--- config.mk ---
export PLATFORM = ihp-sg13g2
export DESIGN_NAME = logic_accum_unit
export DESIGN_NICKNAME = d
export VERILOG_FILES = /design/src/rtl/logic_accum_pkg.sv /design/src/rtl/sync_fifo2.sv /design/src/rtl/logic_accum_unit.sv
export SDC_FILE = /design/constraint.sdc
export NUM_CORES = 1
export LEC_CHECK = 0
export BUFFER_PORTS_ARGS = -buffer_cell sg13g2_buf_2
export CAP_MARGIN = 20
export CORE_MARGIN = 20
export CORE_UTILIZATION = 55
export DETAILED_ROUTE_END_ITERATION = 8
export PLACE_DENSITY = 0.78
export SYNTH_ARGS = -nofsm -noshare
export SYNTH_HDL_FRONTEND = slang
export SYNTH_SLANG_ARGS = --single-unit
--- constraint.sdc ---
create_clock -name clk -period 2.61 [get_ports clk]
set_input_delay 0.1305 -clock clk [delete_from_list [all_inputs] [get_ports clk]]
set_output_delay 0.1305 -clock clk [all_outputs]
set_load 0.005 [all_outputs]
--- src/rtl/logic_accum_pkg.sv ---
// Shared types for the logic accumulate unit: op encoding, FSM states and
// the beat-counter sizing helper.
package logic_accum_pkg;

  typedef enum logic [1:0] {
    OP_AND  = 2'b00,
    OP_OR   = 2'b01,
    OP_XOR  = 2'b10,
    OP_NAND = 2'b11
  } op_e;

  typedef enum logic {
    ST_IDLE = 1'b0,
    ST_ACC  = 1'b1
  } state_e;

  // Counter must hold values 0..max_beats.
  function automatic int cnt_w(input int max_beats);
    return $clog2(max_beats + 1);
  endfunction

endpackage

--- src/rtl/sync_fifo2.sv ---
// Two-entry synchronous FIFO; head is registered so a push into an empty
// buffer is visible right after the pushing edge.
module sync_fifo2 #(
  parameter int DW = 5
) (
  input  logic          clk,
  input  logic          rst,
  input  logic          push,
  input  logic [DW-1:0] wdata,
  input  logic          pop,
  output logic [DW-1:0] rdata,
  output logic [1:0]    count
);

  logic [1:0][DW-1:0] mem;
  logic               wp, rp;
  logic               do_push, do_pop;

  assign do_push = push && (count != 2'd2);
  assign do_pop  = pop  && (count != 2'd0);
  assign rdata   = mem[rp];

  always_ff @(posedge clk or posedge rst) begin
    if (rst) begin
      mem   <= '0;
      wp    <= 1'b0;
      rp    <= 1'b0;
      count <= 2'd0;
    end else begin
      if (do_push) begin
        mem[wp] <= wdata;
        wp      <= ~wp;
      end
      if (do_pop) rp <= ~rp;
      case ({do_push, do_pop})
        2'b10:   count <= count + 2'd1;
        2'b01:   count <= count - 2'd1;
        default: count <= count;
      endcase
    end
  end

endmodule

--- src/rtl/logic_accum_unit.sv ---
// Bitwise logic unit with optional multi-beat accumulate streams; results
// (with an overflow flag) are queued in a 2-entry output buffer.
module logic_accum_unit
  import logic_accum_pkg::*;
#(
  parameter int WIDTH     = 4,
  parameter int MAX_BEATS = 15
) (
  input  logic             clk,
  input  logic             rst,
  input  logic             in_valid,
  output logic             in_ready,
  input  logic [WIDTH-1:0] in_a,
  input  logic [WIDTH-1:0] in_b,
  input  logic [1:0]       in_op,
  input  logic             in_acc,
  input  logic             in_last,
  output logic             out_valid,
  input  logic             out_ready,
  output logic [WIDTH-1:0] out_data,
  output logic             out_zero,
  output logic             out_err
);

  localparam int CW = cnt_w(MAX_BEATS);

  function automatic logic [WIDTH-1:0] do_op(input op_e op,
                                             input logic [WIDTH-1:0] x,
                                             input logic [WIDTH-1:0] y);
    case (op)
      OP_AND:  return x & y;
      OP_OR:   return x | y;
      OP_XOR:  return x ^ y;
      default: return ~(x & y);
    endcase
  endfunction

  state_e           state, state_n;
  op_e              op_q, op_n;
  logic [WIDTH-1:0] acc, acc_n, idle_res, acc_res;
  logic [CW-1:0]    cnt, cnt_n, cnt_inc;
  logic             accept, push, push_err, pop;
  logic [WIDTH-1:0] push_data;
  logic [WIDTH:0]   head;
  logic [1:0]       fcnt;

  assign accept   = in_valid && in_ready;
  assign idle_res = do_op(op_e'(in_op), in_a, in_b);
  assign acc_res  = do_op(op_q, acc, in_a);
  assign cnt_inc  = cnt + CW'(1);

  always_ff @(posedge clk or posedge rst) begin
    if (rst) begin
      state <= ST_IDLE;
      op_q  <= OP_AND;
      acc   <= '0;
      cnt   <= '0;
    end else begin
      state <= state_n;
      op_q  <= op_n;
      acc   <= acc_n;
      cnt   <= cnt_n;
    end
  end

  always_comb begin
    state_n   = state;
    op_n      = op_q;
    acc_n     = acc;
    cnt_n     = cnt;
    push      = 1'b0;
    push_data = '0;
    push_err  = 1'b0;
    if (accept) begin
      case (state)
        ST_IDLE: begin
          if (!in_acc || in_last) begin
            push      = 1'b1;
            push_data = idle_res;
          end else begin
            acc_n   = idle_res;
            op_n    = op_e'(in_op);
            cnt_n   = CW'(1);
            state_n = ST_ACC;
          end
        end
        default: begin
          // Last beat closes normally; hitting MAX_BEATS forces the result out.
          if (in_last || cnt_inc == CW'(MAX_BEATS)) begin
            push      = 1'b1;
            push_data = acc_res;
            push_err  = !in_last;
            cnt_n     = '0;
            state_n   = ST_IDLE;
          end else begin
            acc_n = acc_res;
            cnt_n = cnt_inc;
          end
        end
      endcase
    end
  end

  sync_fifo2 #(.DW(WIDTH + 1)) u_obuf (
    .clk   (clk),
    .rst   (rst),
    .push  (push),
    .wdata ({push_err, push_data}),
    .pop   (pop),
    .rdata (head),
    .count (fcnt)
  );

  assign in_ready  = (fcnt != 2'd2);
  assign out_valid = (fcnt != 2'd0);
  assign pop       = out_valid && out_ready;
  assign out_data  = out_valid ? head[WIDTH-1:0] : '0;
  assign out_err   = out_valid && head[WIDTH];
  assign out_zero  = (out_data == '0);

endmodule

Word-level counts from Yosys, hierarchy flattened
Index checks and enable logic that the tools add are counted.

operators by class
  add/sub/neg operators = 3
  order comparisons = 3
  equal/unequal tests = 10
  muxes and demuxes = 29
  bitwise gates (word level) = 12
  reductions and logical operators = 18

operator list
  operator                                                     number
  two-way mux 4 bit                                            11
  one-hot mux 4 bit (3 select lines)                           2
  two-way mux 5 bit                                            3
  bitwise mux 10 bit                                           1
  two-way mux 1 bit                                            10
  bitwise AND 4 bit                                            2
  NOT 4 bit                                                    2
  bitwise OR 4 bit                                             2
  bitwise XOR 4 bit                                            2
  == test 2 x 1 -> 1 bit (second input constant)               3
  == test 2 bit (second input constant)                        3
  logical AND 1 bit                                            6
  != test 2 bit (second input constant)                        3
  AND reduction 3 bit                                          2
  demux 5 bit (select 1 bit)                                   1
  adder 4 x 1 -> 4 bit (second input constant)                 1
  == test 4 bit (second input constant)                        1
  logical NOT 2 bit                                            2
  logical NOT 4 bit                                            1
  less-than comparator 1 x 2 -> 1 bit (second input constant)  2
  NOT 1 bit                                                    4
  one-hot mux 2 bit (2 select lines)                           1
  nonzero test 2 bit                                           2
  adder 2 x 1 -> 2 bit (second input constant)                 1
  other kinds (5)                                              7

word-level totals
  flip-flop bits (word level) = 25
  logic and storage cells = 84

Logic depth before layout (Yosys ltp)
Gate-level depths: netlist of run 1.

  word-level depth = 9
  depth in mapped cells = 6
  mapped depth without buffers = 5

By module
A second synthesis of run 1 with hierarchy kept.

second synthesis, totals
  cell total of the unflattened synthesis = 207
  area total of the unflattened synthesis = 3062.7 um^2

modules (own cells, without submodules)
  module            times used  cells an instance  area each (um^2)  sequential area each (um^2)
  logic_accum_unit  1           156                1867.0            538.9
  sync_fifo2        1           51                 1195.7            685.8

Least setup slack after synthesis of run 1
OpenSTA, ideal clock, no wires.

  path type = register to register
  from = register cnt[1]
  to = register u_obuf.mem[0] in the netlist's numbering
  library setup time = 122 ps
  arrival = 983 ps
  data required time = 2488 ps
  slack = 1505 ps
  cell stages (with the launch flop) = 6
  clock period less this slack = 1105 ps
  cells stage by stage = dfrbpq_1 -> nor2b_2 -> nand3_1 -> a21oi_2 -> nor2b_2 -> mux2_1

between the ends
  word-level cells in the longest chain between the ends = 7

RTL lines
  what                                                            RTL line                            text
  from (decl)                                                     logic_accum_unit.sv:41              logic [CW-1:0] cnt, cnt_n, cnt_inc;
  from (signal assigned)                                          logic_accum_unit.sv:62              cnt <= cnt_n;
  adder 4 x 1 -> 4 bit (*)                                        logic_accum_unit.sv:50              assign cnt_inc = cnt + CW'(1);
  == test 4 bit (*)                                               logic_accum_unit.sv:89              if (in_last || cnt_inc == CW'(MAX_BEATS)) begin
  logical OR 1 bit (*)                                            logic_accum_unit.sv:89
  two-way mux 4 bit / two-way mux 1 bit (equally long branches)   logic_accum_unit.sv:89
  two-way mux 4 bit / two-way mux 1 bit (equally long branches)   logic_accum_unit.sv:75              case (state)
  two-way mux 4 bit / two-way mux 1 bit (equally long branches)   logic_accum_unit.sv:74              if (accept) begin
  bitwise mux 10 bit / logical AND 1 bit (equally long branches)  sync_fifo2.sv:31, sync_fifo2.sv:19
  to (signal, indexed assignment)                                 sync_fifo2.sv:31                    mem[wp] <= wdata;
  to (decl)                                                       sync_fifo2.sv:15                    logic [1:0][DW-1:0] mem;

Every way passes the cells marked *; elsewhere a longest branch is shown, timed or not.
A chain may end at the register's enable or synchronous reset.

Worst setup path in the final report of run 1
  from = register op_q[1]
  to = register u_obuf.mem[0] in the netlist's numbering

between the ends
  word-level cells in the longest chain between the ends = 6

RTL lines
  what                                    RTL line                text
  from (decl)                             logic_accum_unit.sv:39  op_e op_q, op_n;
  from (signal assigned)                  logic_accum_unit.sv:60  op_q <= op_n;
  == test 2 bit (tied with other cells)   logic_accum_unit.sv:30  case (op)
  one-hot mux 4 bit (3 select lines) (*)  logic_accum_unit.sv:30
  two-way mux 4 bit (*)                   logic_accum_unit.sv:89
  two-way mux 4 bit (*)                   logic_accum_unit.sv:75
  two-way mux 4 bit (*)                   logic_accum_unit.sv:74
  bitwise mux 10 bit (*)                  sync_fifo2.sv:31

Marks and branches as above.

==> flow_summary.toml, run 1 <==
[place]
io_buffers = 23
post_dp_cell_area_um2 = 3081
dp_hpwl_mm = 4.227
place.gp.congestion = 0.5119

[sta]
setup_tns_ns = 0
min_period_ns = 1.304
slew_violations = 0
worstMarginPinSlew_ns = 0.4434
fin_crit_sh_pct = 49.95
final-hold-violation-count = 0
hold_ws_ns = 0.1385
fin_skew_ns = 0.004946
setup_viol = 0
drv_fanout = 0
maxSlewHeadroom_pct = 82.32
rsz0062_at_grt = "false"
timing.fmax_mhz = 767.0

[final_layout]
final_nets = 243
areaGrowthSynthToFinish_pct = 11.42
fin_area_um2 = 3170
drive_gt1_share_pct = 15.79
final_core_util_pct = 65.14
seq_area_um2 = 1225
fillers = 251
n_antenna_cell = 0
multi_input_area_um2 = 1524

[power_and_ir_drop]
internal_power_mw = 1.024
peakVddDrop_v = 0.003322
power_frac_seq_pct = 56.7
p_total_mw = 1.438
powerDensity_nw_per_um2 = 453.7
power.leakage_nw = 121.6
combPwrFrac_pct = 32.4
clock_power_share_pct = 10.8
switching_share_pct = 28.81
p_sw_uw = 414.4

[clocking]
cts_buffers = 5
cts_hold_buffers = 0
cts_max_level = 2
cts_tree = "built"
clk_latency_ns = 0.19
clock_path_buffers = 2
cts-root-buf = "buf_4"
cts_resized = 0
clock-sinks = 25
clkTransAtPathRegs_ns = 0.05
cts_setup_buffers = 0

[setup_path]
path_cells = "buf_1, nor2_1, o21ai_1, nand4_1, o21ai_1, mux2_1"
cp-end-kind = "register"
cpMostUsedCell = "o21ai_1"
arrival_ns = 1.38
critPathMaxFanout = 7
slowest_delay_ns = 0.26
critical_path_class = "register to register"
crit_required_ns = 2.69
slowest_stage = "dfrbpq_1"
worstSetupStartpointType = "register"

[worst_hold_path]
hold_path_class = "input pin to register"

[floorplanning]
pin_count = 24
start_util_pct = 58.46
core-area_um2 = 4866
die_h_um = 111.9
dieArea_um2 = 12530
fp.dieW_um = 111.9
tap_cells = 0
rows = 18

[yosys]
avgSynthCellArea_um2 = 14.74
postSynthCellCount = 193
synthDistinctLibCells = 27
yosysSeqAreaShare_pct = 43.05
syn_area_um2 = 2845
ys_ff_latch = 25
postSynthNetCount = 209
ys_warn_count = 1

[global_route]
grt_pass1_vias = 1414
overflow = 0
grt_max_degree = 9
grt_use_total_pct = 6.042
antenna_found_initial = 0
grt_first_pass_wirelength_mm = 8.373

[route]
route.detailed.drc = 0
vias_per_cell = 6.456
dr.pass1.iters = 4
via_count = 1472
wl_per_cell_um = 22.87
drtIter0Drc = 93
wirelength_mm = 5.215
ant_nets = 0

[run_status]
outcome = "finished, final reports clean"

[run]
drv_cap = 0
-- sequential cells by signal (all words and copies together) (netlist names) --
| signal | flops |
|---|---|
| u_obuf.wp | 1 |
| state | 1 |
| acc | 4 |
| u_obuf.rp | 1 |
| u_obuf.mem | 10 |
| op_q | 2 |
| cnt | 4 |
| u_obuf.count | 2 |
-- cell usage in the layout (no fill, tap or decap) --
| cell | count |
|---|---|
| a22oi_1 | 3 |
| nand2b_2 | 2 |
| buf_2 | 23 |
| inv_1 | 15 |
| buf_1 | 8 |
| o21ai_1 | 18 |
| a221oi_1 | 3 |
| nor2b_1 | 2 |
| nor2b_2 | 2 |
| nor3_1 | 11 |
| or2_1 | 2 |
| and2_1 | 10 |
| nor2_1 | 15 |
| nand2_1 | 17 |
| nand3_1 | 10 |
| a21oi_1 | 19 |
| or4_1 | 2 |
| a21oi_2 | 2 |
| xnor2_1 | 1 |
| nor4_1 | 2 |
| nand4_1 | 4 |
| nand2b_1 | 9 |
| mux2_1 | 11 |
| a21o_1 | 3 |
| dfrbpq_1 | 25 |
| xor2_1 | 2 |
| buf_4 | 5 |
| nand2_2 | 2 |
-- final cells by class --
cell class / instances / share of cell area [%]
Multi-Input combinational cell: 152 / 48.08
Inverter: 12 / 2.061
Clock inverter: 3 / 0.5152
Timing Repair Buffer: 31 / 8.414
Sequential cell: 25 / 38.64
Clock buffer: 5 / 2.290
-- power groups by stage --
stage,combinational (mW),sequential (mW),clock (mW)
after CTS,0.471,0.816,0.161
final,0.466,0.816,0.156
after floorplan,0.346,0.788,0
after global routing,0.523,0.828,0.175
after global placement,0.449,0.814,0
after detailed placement,0.465,0.824,0
-- cells in the mapped netlist --
library cell,number,area [µm²]
o21ai_1,18,163.3
nor2b_2,2,25.40
a221oi_1,3,43.55
or4_1,2,29.03
nand2b_2,2,29.03
nor3_1,11,99.79
a21o_1,3,38.10
nor2b_1,2,18.14
nor4_1,2,21.77
a21oi_2,2,29.03
dfrbpq_1,25,1225
nand4_1,4,43.55
a21oi_1,19,172.4
nor2_1,15,108.9
mux2_1,11,199.6
buf_1,3,21.77
and2_1,10,90.72
xor2_1,2,29.03
buf_2,1,9.072
nand2_2,2,21.77
a22oi_1,3,32.55
nand3_1,10,90.72
nand2_1,17,123.4
inv_1,12,65.32
nand2b_1,9,81.65
xnor2_1,1,14.52
or2_1,2,18.14
-- through the flow --
step	setup WS [ns]	std cells
5_1_grt	1.175	228
3_3_place_gp	1.430	220
6_report	1.306	228
2_1_floorplan	1.505	193
4_1_cts	1.305	228
3_5_place_dp	1.333	220
-- kinds of logic (layout without fill, tap and decap cells) --
kind of cell              after synthesis  in the layout  synth area share (%)
xor gates and xnor gates                3              3                 1.531
muxes                                  11             11                 7.016
DFF                                    25             25                 43.05
and+or+nand+nor                        90             90                 28.19
buffers and inverters                  16             51                 3.380
AOI/OAI and AO/OA                      48             48                 16.83
-- worst max-delay path: cells and delay by family, from the launching register on --
family | cells | cell delay [ns]
multiplexers | 1 | 0.13
AO/OA/AOI/OAI | 2 | 0.32
buffers and inverters | 1 | 0.18
flip-flops | 1 | 0.26
AND/OR/NAND/NOR | 2 | 0.29
-- worst paths after layout --
kind,from,slack (ns),cells after the start,end
min in group asynchronous,rst,0.23,2,u_obuf.mem[9]$_DFFE_PP0P_
worst min-delay path,in_op[0],0.14,3,op_q[0]$_DFFE_PP0P_
worst max-delay path,op_q[1]$_DFFE_PP0P_,1.31,6,u_obuf.mem[0]$_DFFE_PP0P_
worst max register to register,op_q[1]$_DFFE_PP0P_,1.31,6,u_obuf.mem[0]$_DFFE_PP0P_
max in group asynchronous,rst,1.90,4,u_obuf.mem[6]$_DFFE_PP0P_
worst min register to register,u_obuf.rp$_DFFE_PP0P_,0.31,1,u_obuf.rp$_DFFE_PP0P_
-- metal layers --
layer / global-route usage, % / routed length, µm / vias to the layer above / share of wire [%]
Metal1: - / - / 767 / -
Metal2: 16.05 / 2901 / 666 / 56
Metal3: 8.864 / 2141 / 39 / 41
Metal4: 0.2747 / 173 / 0 / 3.3
Metal5: 0 / 0 / - / 0
No activity file was read; power rests on OpenSTA's default activity.
==> run 2: changes to the inputs <==
--- a/config.mk
+++ b/config.mk
@@ -8,9 +8,9 @@
 export BUFFER_PORTS_ARGS = -buffer_cell sg13g2_buf_2
 export CAP_MARGIN = 20
 export CORE_MARGIN = 20
-export CORE_UTILIZATION = 55
+export CORE_UTILIZATION = 52
 export DETAILED_ROUTE_END_ITERATION = 8
-export PLACE_DENSITY = 0.78
+export PLACE_DENSITY = 0.77
 export SYNTH_ARGS = -nofsm -noshare
 export SYNTH_HDL_FRONTEND = slang
 export SYNTH_SLANG_ARGS = --single-unit
==> constraint.sdc (replaced) <==
create_clock -name clk -period 1.1 [get_ports clk]
set_input_delay 0.055 -clock clk [delete_from_list [all_inputs] [get_ports clk]]
set_output_delay 0.055 -clock clk [all_outputs]
set_load 0.005 [all_outputs]
==> run 2 against run 1 <==
  * Clock power up 150%
  * Power grew to 2.5 times the previous value
  * Hold slack got worse by 0.077 ns
  * Count of clock-buffer cells in the layout is the same
  * Sequential cell count stayed put
  * Largest power group unchanged
  * First-iteration DRC count grew 23%
  * Highest routed layer unchanged
  * Core utilization is 3.5 points higher
  * Register-to-register slack worse by 1.3 ns
  * Wire length rose by 13%
  * Sequential share of layout area decreased by 2.6 points
  * Global-route usage is 0.64 points higher
==> flow_summary.toml, run 2 (synthesized netlist as in run 1, its figures left out) <==
[run_status]
outcome = "finished, final reports clean"

[floorplanning]
pin_count = 24
dieArea_um2 = 12990
rows = 18
fp.dieW_um = 114.0
start_util_pct = 56.94
die_h_um = 114.0
tap_cells = 0
core-area_um2 = 4997

[run]
drv_cap = 0

[sta]
min_period_ns = 1.063
setup_viol = 0
fin_crit_sh_pct = 96.65
timing.fmax_mhz = 940.6
drv_fanout = 0
fin_skew_ns = 0.005250
rsz0062_at_grt = "true"
layout_setup_ws_ns = 0.03682
maxSlewHeadroom_pct = 90.69
slew_violations = 0
final-hold-violation-count = 0
worstMarginPinSlew_ns = 0.2334

[place]
dp_hpwl_mm = 4.625
io_buffers = 23
pre_cts_slack_ns = -0.01126
place_inst = 232
post_dp_cell_area_um2 = 3190
place.gp.congestion = 0.4918

[clocking]
cts_tree = "built"
clock-sinks = 25
clk_latency_ns = 0.20
clkTransAtPathRegs_ns = 0.05
clock_path_buffers = 2
cts_max_level = 2
cts_hold_buffers = 0
cts_buffers = 5
cts-root-buf = "buf_4"

[final_layout]
fillers = 247
n_antenna_cell = 0
largest_register = "u_obuf.mem"
layout.cells.non_filler = 253
top_regs = "u_obuf.mem: 10 flops, acc: 4 flops, cnt: 4 flops"
multi_input_area_um2 = 1546
largest_register_ffs = 10
drive_gt1_share_pct = 21.74
areaGrowthSynthToFinish_pct = 20.47
seq_area_um2 = 1236
final_cell_mix = "buf_2, buf_1, dfrbpq_1"
final_common_cell = "buf_2"
fin_area_um2 = 3427
final_nets = 268

[setup_path]
cp-end-kind = "register"
crit_required_ns = 1.18
critical_path_class = "register to register"
critPathMaxFanout = 5
worstSetupStartpointType = "register"
arrival_ns = 1.14

[global_route]
antenna_found_initial = 0
grt_pass1_vias = 1549
grt_first_pass_wirelength_mm = 9.604
grt_max_degree = 9
overflow = 0
grt_use_total_pct = 6.682

[route]
via_count = 1576
wl_per_cell_um = 23.28
vias_per_cell = 6.229
drtIter0Drc = 114
wirelength_mm = 5.890
route.detailed.drc = 0
dr.pass1.iters = 4
ant_nets = 0

[power_and_ir_drop]
powerDensity_nw_per_um2 = 1056
peakVddDrop_v = 0.01134
power.leakage_nw = 118.9

[worst_hold_path]
hold_path_class = "input pin to register"
run 2: cell types whose count changed in the layout (fill, tap and decap cells not counted), sizes merged:
cell	change
buf	+25
run 2: path summary, 6_finish.rpt:
check | from | end | slack [ns] | cells after the start
max | cnt[1]$_DFFE_PP0P_ | u_obuf.mem[4]$_DFFE_PP0P_ | 0.04 | 5
min | in_op[0] | op_q[0]$_DFFE_PP0P_ | 0.06 | 3
max reg2reg | cnt[1]$_DFFE_PP0P_ | u_obuf.mem[4]$_DFFE_PP0P_ | 0.04 | 5
min reg2reg | cnt[3]$_DFFE_PP0P_ | cnt[3]$_DFFE_PP0P_ | 0.30 | 2
max in group asynchronous | rst | cnt[0]$_DFFE_PP0P_ | 0.62 | 3
min in group asynchronous | rst | state$_DFFE_PP0P_ | 0.18 | 2
run 2: timing repair:
item | 4_1_cts | 5_1_grt
gates resized for setup | 2 | 14
pin swaps | 2 | 8
endpoints found under the setup margin | 10 | 18
setup buffers | 5 | 8
cloned | 0 | 0
run 2: cell type report:
| class | count | share of cell area, % |
|---|---|---|
| clock inverter | 3 | 0.4764 |
| inverter | 12 | 1.906 |
| timing repair buffer | 56 | 14.35 |
| multi-input combinational | 152 | 45.10 |
| sequential | 25 | 36.05 |
| clock buffer | 5 | 2.118 |
run 2: power by group:
| group | total, mW | internal [mW] | switching (mW) |
|---|---|---|---|
| Clock | 0.386 | 0.177 | 0.209 |
| Sequential | 1.93 | 1.74 | 0.196 |
| Combinational | 1.30 | 0.643 | 0.655 |
run 2: worst max-delay path: stages, from the launching register on:
cell      delay, ns
dfrbpq_2       0.20
nor2b_2        0.12
nand3_1        0.13
a21oi_2        0.10
nor2b_2        0.20
mux2_1         0.20
run 2: layer usage:
metal   part of all wire [%]  routed length, µm  global-route usage [%]  vias to the layer above
Metal1                     -                  -                       -                      812
Metal2                    52               3086                   17.52                      700
Metal3                    43               2508                   10.02                       64
Metal4                   5.0                294                  0.1507                        0
Metal5                     0                  0                       0                        -
run 2: stage by stage:
stage               utilization (%)  TNS (ns)  hold WS (ns)  total power [mW]
global placement              63.83         0        0.2586             3.060
detailed placement            63.83  -0.02875        0.2627             3.130
CTS                           66.41         0       0.04952             3.521
floorplan                         -         0        0.1506             2.693
finish                        68.59         0       0.06160             3.618
global route                  68.59   -0.2984       0.06325             3.837
==> run 3: changes to the inputs <==
--- a/config.mk
+++ b/config.mk
@@ -8,9 +8,10 @@
 export BUFFER_PORTS_ARGS = -buffer_cell sg13g2_buf_2
 export CAP_MARGIN = 20
 export CORE_MARGIN = 20
-export CORE_UTILIZATION = 52
+export CORE_UTILIZATION = 50
 export DETAILED_ROUTE_END_ITERATION = 8
-export PLACE_DENSITY = 0.77
+export PLACE_DENSITY = 0.75
+export SETUP_SLACK_MARGIN = 0.3
 export SYNTH_ARGS = -nofsm -noshare
 export SYNTH_HDL_FRONTEND = slang
 export SYNTH_SLANG_ARGS = --single-unit
==> run 3 against run 2 <==
  * The flow now finishes with violations (negative setup slack)
  * Combinational power rose by 28%
  * Fmax shrank 7.6%
  * Cell area is 8.8% higher
  * Clock skew hardly changed
  * Via count rose by 6.0%
  * Non-clock buffer count grew 23
  * Global-route usage about the same
  * Wire length rose by 11%
  * Worst setup slack got worse by 0.087 ns
  * Highest routed layer unchanged
==> flow_summary.toml, run 3 (synthesized netlist as in run 1, its figures left out) <==
[sta]
drv_fanout = 0
fin_skew_ns = 0.005337
setup_viol = 1
timing.fmax_mhz = 869.5
layout_setup_ws_ns = -0.05005
setup_tns_ns = -0.05005
fin_crit_sh_pct = 104.5
min_period_ns = 1.150
slew_violations = 0
maxSlewHeadroom_pct = 91.12
worstMarginPinSlew_ns = 0.2228
rsz0062_at_grt = "true"
hold_ws_ns = 0.06145
final-hold-violation-count = 0

[floorplanning]
start_util_pct = 52.90
tap_cells = 0
fp.dieW_um = 115.4
dieArea_um2 = 13320
rows = 19
core-area_um2 = 5378
die_h_um = 115.4
pin_count = 24

[final_layout]
largest_register = "u_obuf.mem"
final_common_cell = "buf_2"
final_cell_mix = "buf_2, buf_1, o21ai_1"
largest_register_ffs = 10
final_core_util_pct = 69.37
n_antenna_cell = 0
areaGrowthSynthToFinish_pct = 31.12
final_nets = 291
top_regs = "u_obuf.mem: 10 flops, acc: 4 flops, cnt: 4 flops"
drive_gt1_share_pct = 30.80
layout.cells.non_filler = 276

[route]
route.detailed.drc = 0
dr.pass1.iters = 4
ant_nets = 0
vias_per_cell = 6.051
drtIter0Drc = 187
wirelength_mm = 6.519
via_count = 1670
wl_per_cell_um = 23.62

[global_route]
grt_first_pass_wirelength_mm = 10.27
grt_use_total_pct = 6.716
grt_pass1_vias = 1672
antenna_found_initial = 0
overflow = 0
grt_max_degree = 9

[clocking]
cts_max_level = 2
cts-root-buf = "buf_4"
clkTransAtPathRegs_ns = 0.05
cts_hold_buffers = 0
clock_path_buffers = 2
cts_buffers = 5
clock-sinks = 25
cts_tree = "built"
clk_latency_ns = 0.20

[setup_path]
cp-startpoint = "state$_DFFE_PP0P_"
critPathTopFamily = "buffers and inverters"
cpMostUsedCell = "buf_1"
worstSetupStartpointType = "register"
critical_path_class = "register to register"
cp-end-kind = "register"
arrival_ns = 1.19
worst-path-buf-inv = 2
slowest_stage = "dfrbpq_2"
r2r_start = "state$_DFFE_PP0P_"
path_cells = "buf_1, nand4_1, buf_1, a21o_1, a221oi_1"
slowest_delay_ns = 0.22
crit_required_ns = 1.14
critPathMaxFanout = 8

[power_and_ir_drop]
peakVddDrop_v = 0.01513
power_frac_seq_pct = 48.5
powerDensity_nw_per_um2 = 1073
p_sw_mw = 1.219
p_total_mw = 4.003
clock_power_share_pct = 9.7
switching_share_pct = 30.44
power.leakage_nw = 128.0
internal_power_mw = 2.784
combPwrFrac_pct = 41.7

[run]
drv_cap = 0

[worst_hold_path]
hold_start = "in_op[0]"
hold_path_class = "input pin to register"

[place]
place_inst = 230
dp_hpwl_mm = 4.465
place.gp.congestion = 0.5048
io_buffers = 23

[run_status]
violations = "negative setup slack"
outcome = "finished with violations"
run 3: area by class of cell:
type	count	area, µm²
Timing Repair Buffer	79	709.4
Inverter	12	74.39
Multi-Input combinational cell	152	1617
Clock buffer	5	72.58
Fill cell	262	1647
Clock inverter	3	16.33
Sequential cell	25	1241
run 3: worst register-to-register path: stages (launching register included):
cell and delay [ns]:
dfrbpq_2 0.22, buf_1 0.19, nand4_1 0.19, buf_1 0.11
a21o_1 0.11, a221oi_1 0.17
run 3: path summary, 6_finish.rpt:
kind	endpoint	slack, ns	cells past startpoint
max	acc[2]$_DFFE_PP0P_	-0.05	5
min	op_q[0]$_DFFE_PP0P_	0.06	3
max reg2reg	acc[2]$_DFFE_PP0P_	-0.05	5
min reg2reg	u_obuf.wp$_DFFE_PP0P_	0.32	1
max in group asynchronous	u_obuf.mem[8]$_DFFE_PP0P_	0.59	3
min in group asynchronous	op_q[1]$_DFFE_PP0P_	0.23	2
run 3: layer usage:
layer,track usage (%),part of all wire (%),vias to the layer above,routed length [µm]
Metal1,-,-,862,-
Metal2,18.87,57,728,3688
Metal3,9.160,36,80,2367
Metal4,0.1408,7.1,0,462
Metal5,0,0,-,0
run 3: power groups by stage:
stage	Sequential, mW	Combinational, mW	Clock [mW]
6_report	1.94	1.67	0.390
5_1_grt	1.97	1.83	0.436
4_1_cts	1.93	1.51	0.397
3_5_place_dp	1.96	1.19	0
3_3_place_gp	1.94	1.14	0
2_1_floorplan	1.89	0.849	0
run 3: what timing repair did:
action / in CTS / in global routing
pin swaps: 18 / 20
setup buffers: 27 / 11
endpoints found under the setup margin: 31 / 33
gates resized for setup: 33 / 10
run 3: stage by stage:
stage               worst slack [ns]  cell area [µm²]
global route                 -0.1252             3730
detailed placement         -0.009392             3186
CTS                          0.03218             3609
global placement             0.02977             3186
finish                      -0.05005             3730
floorplan                    0.01571             2874
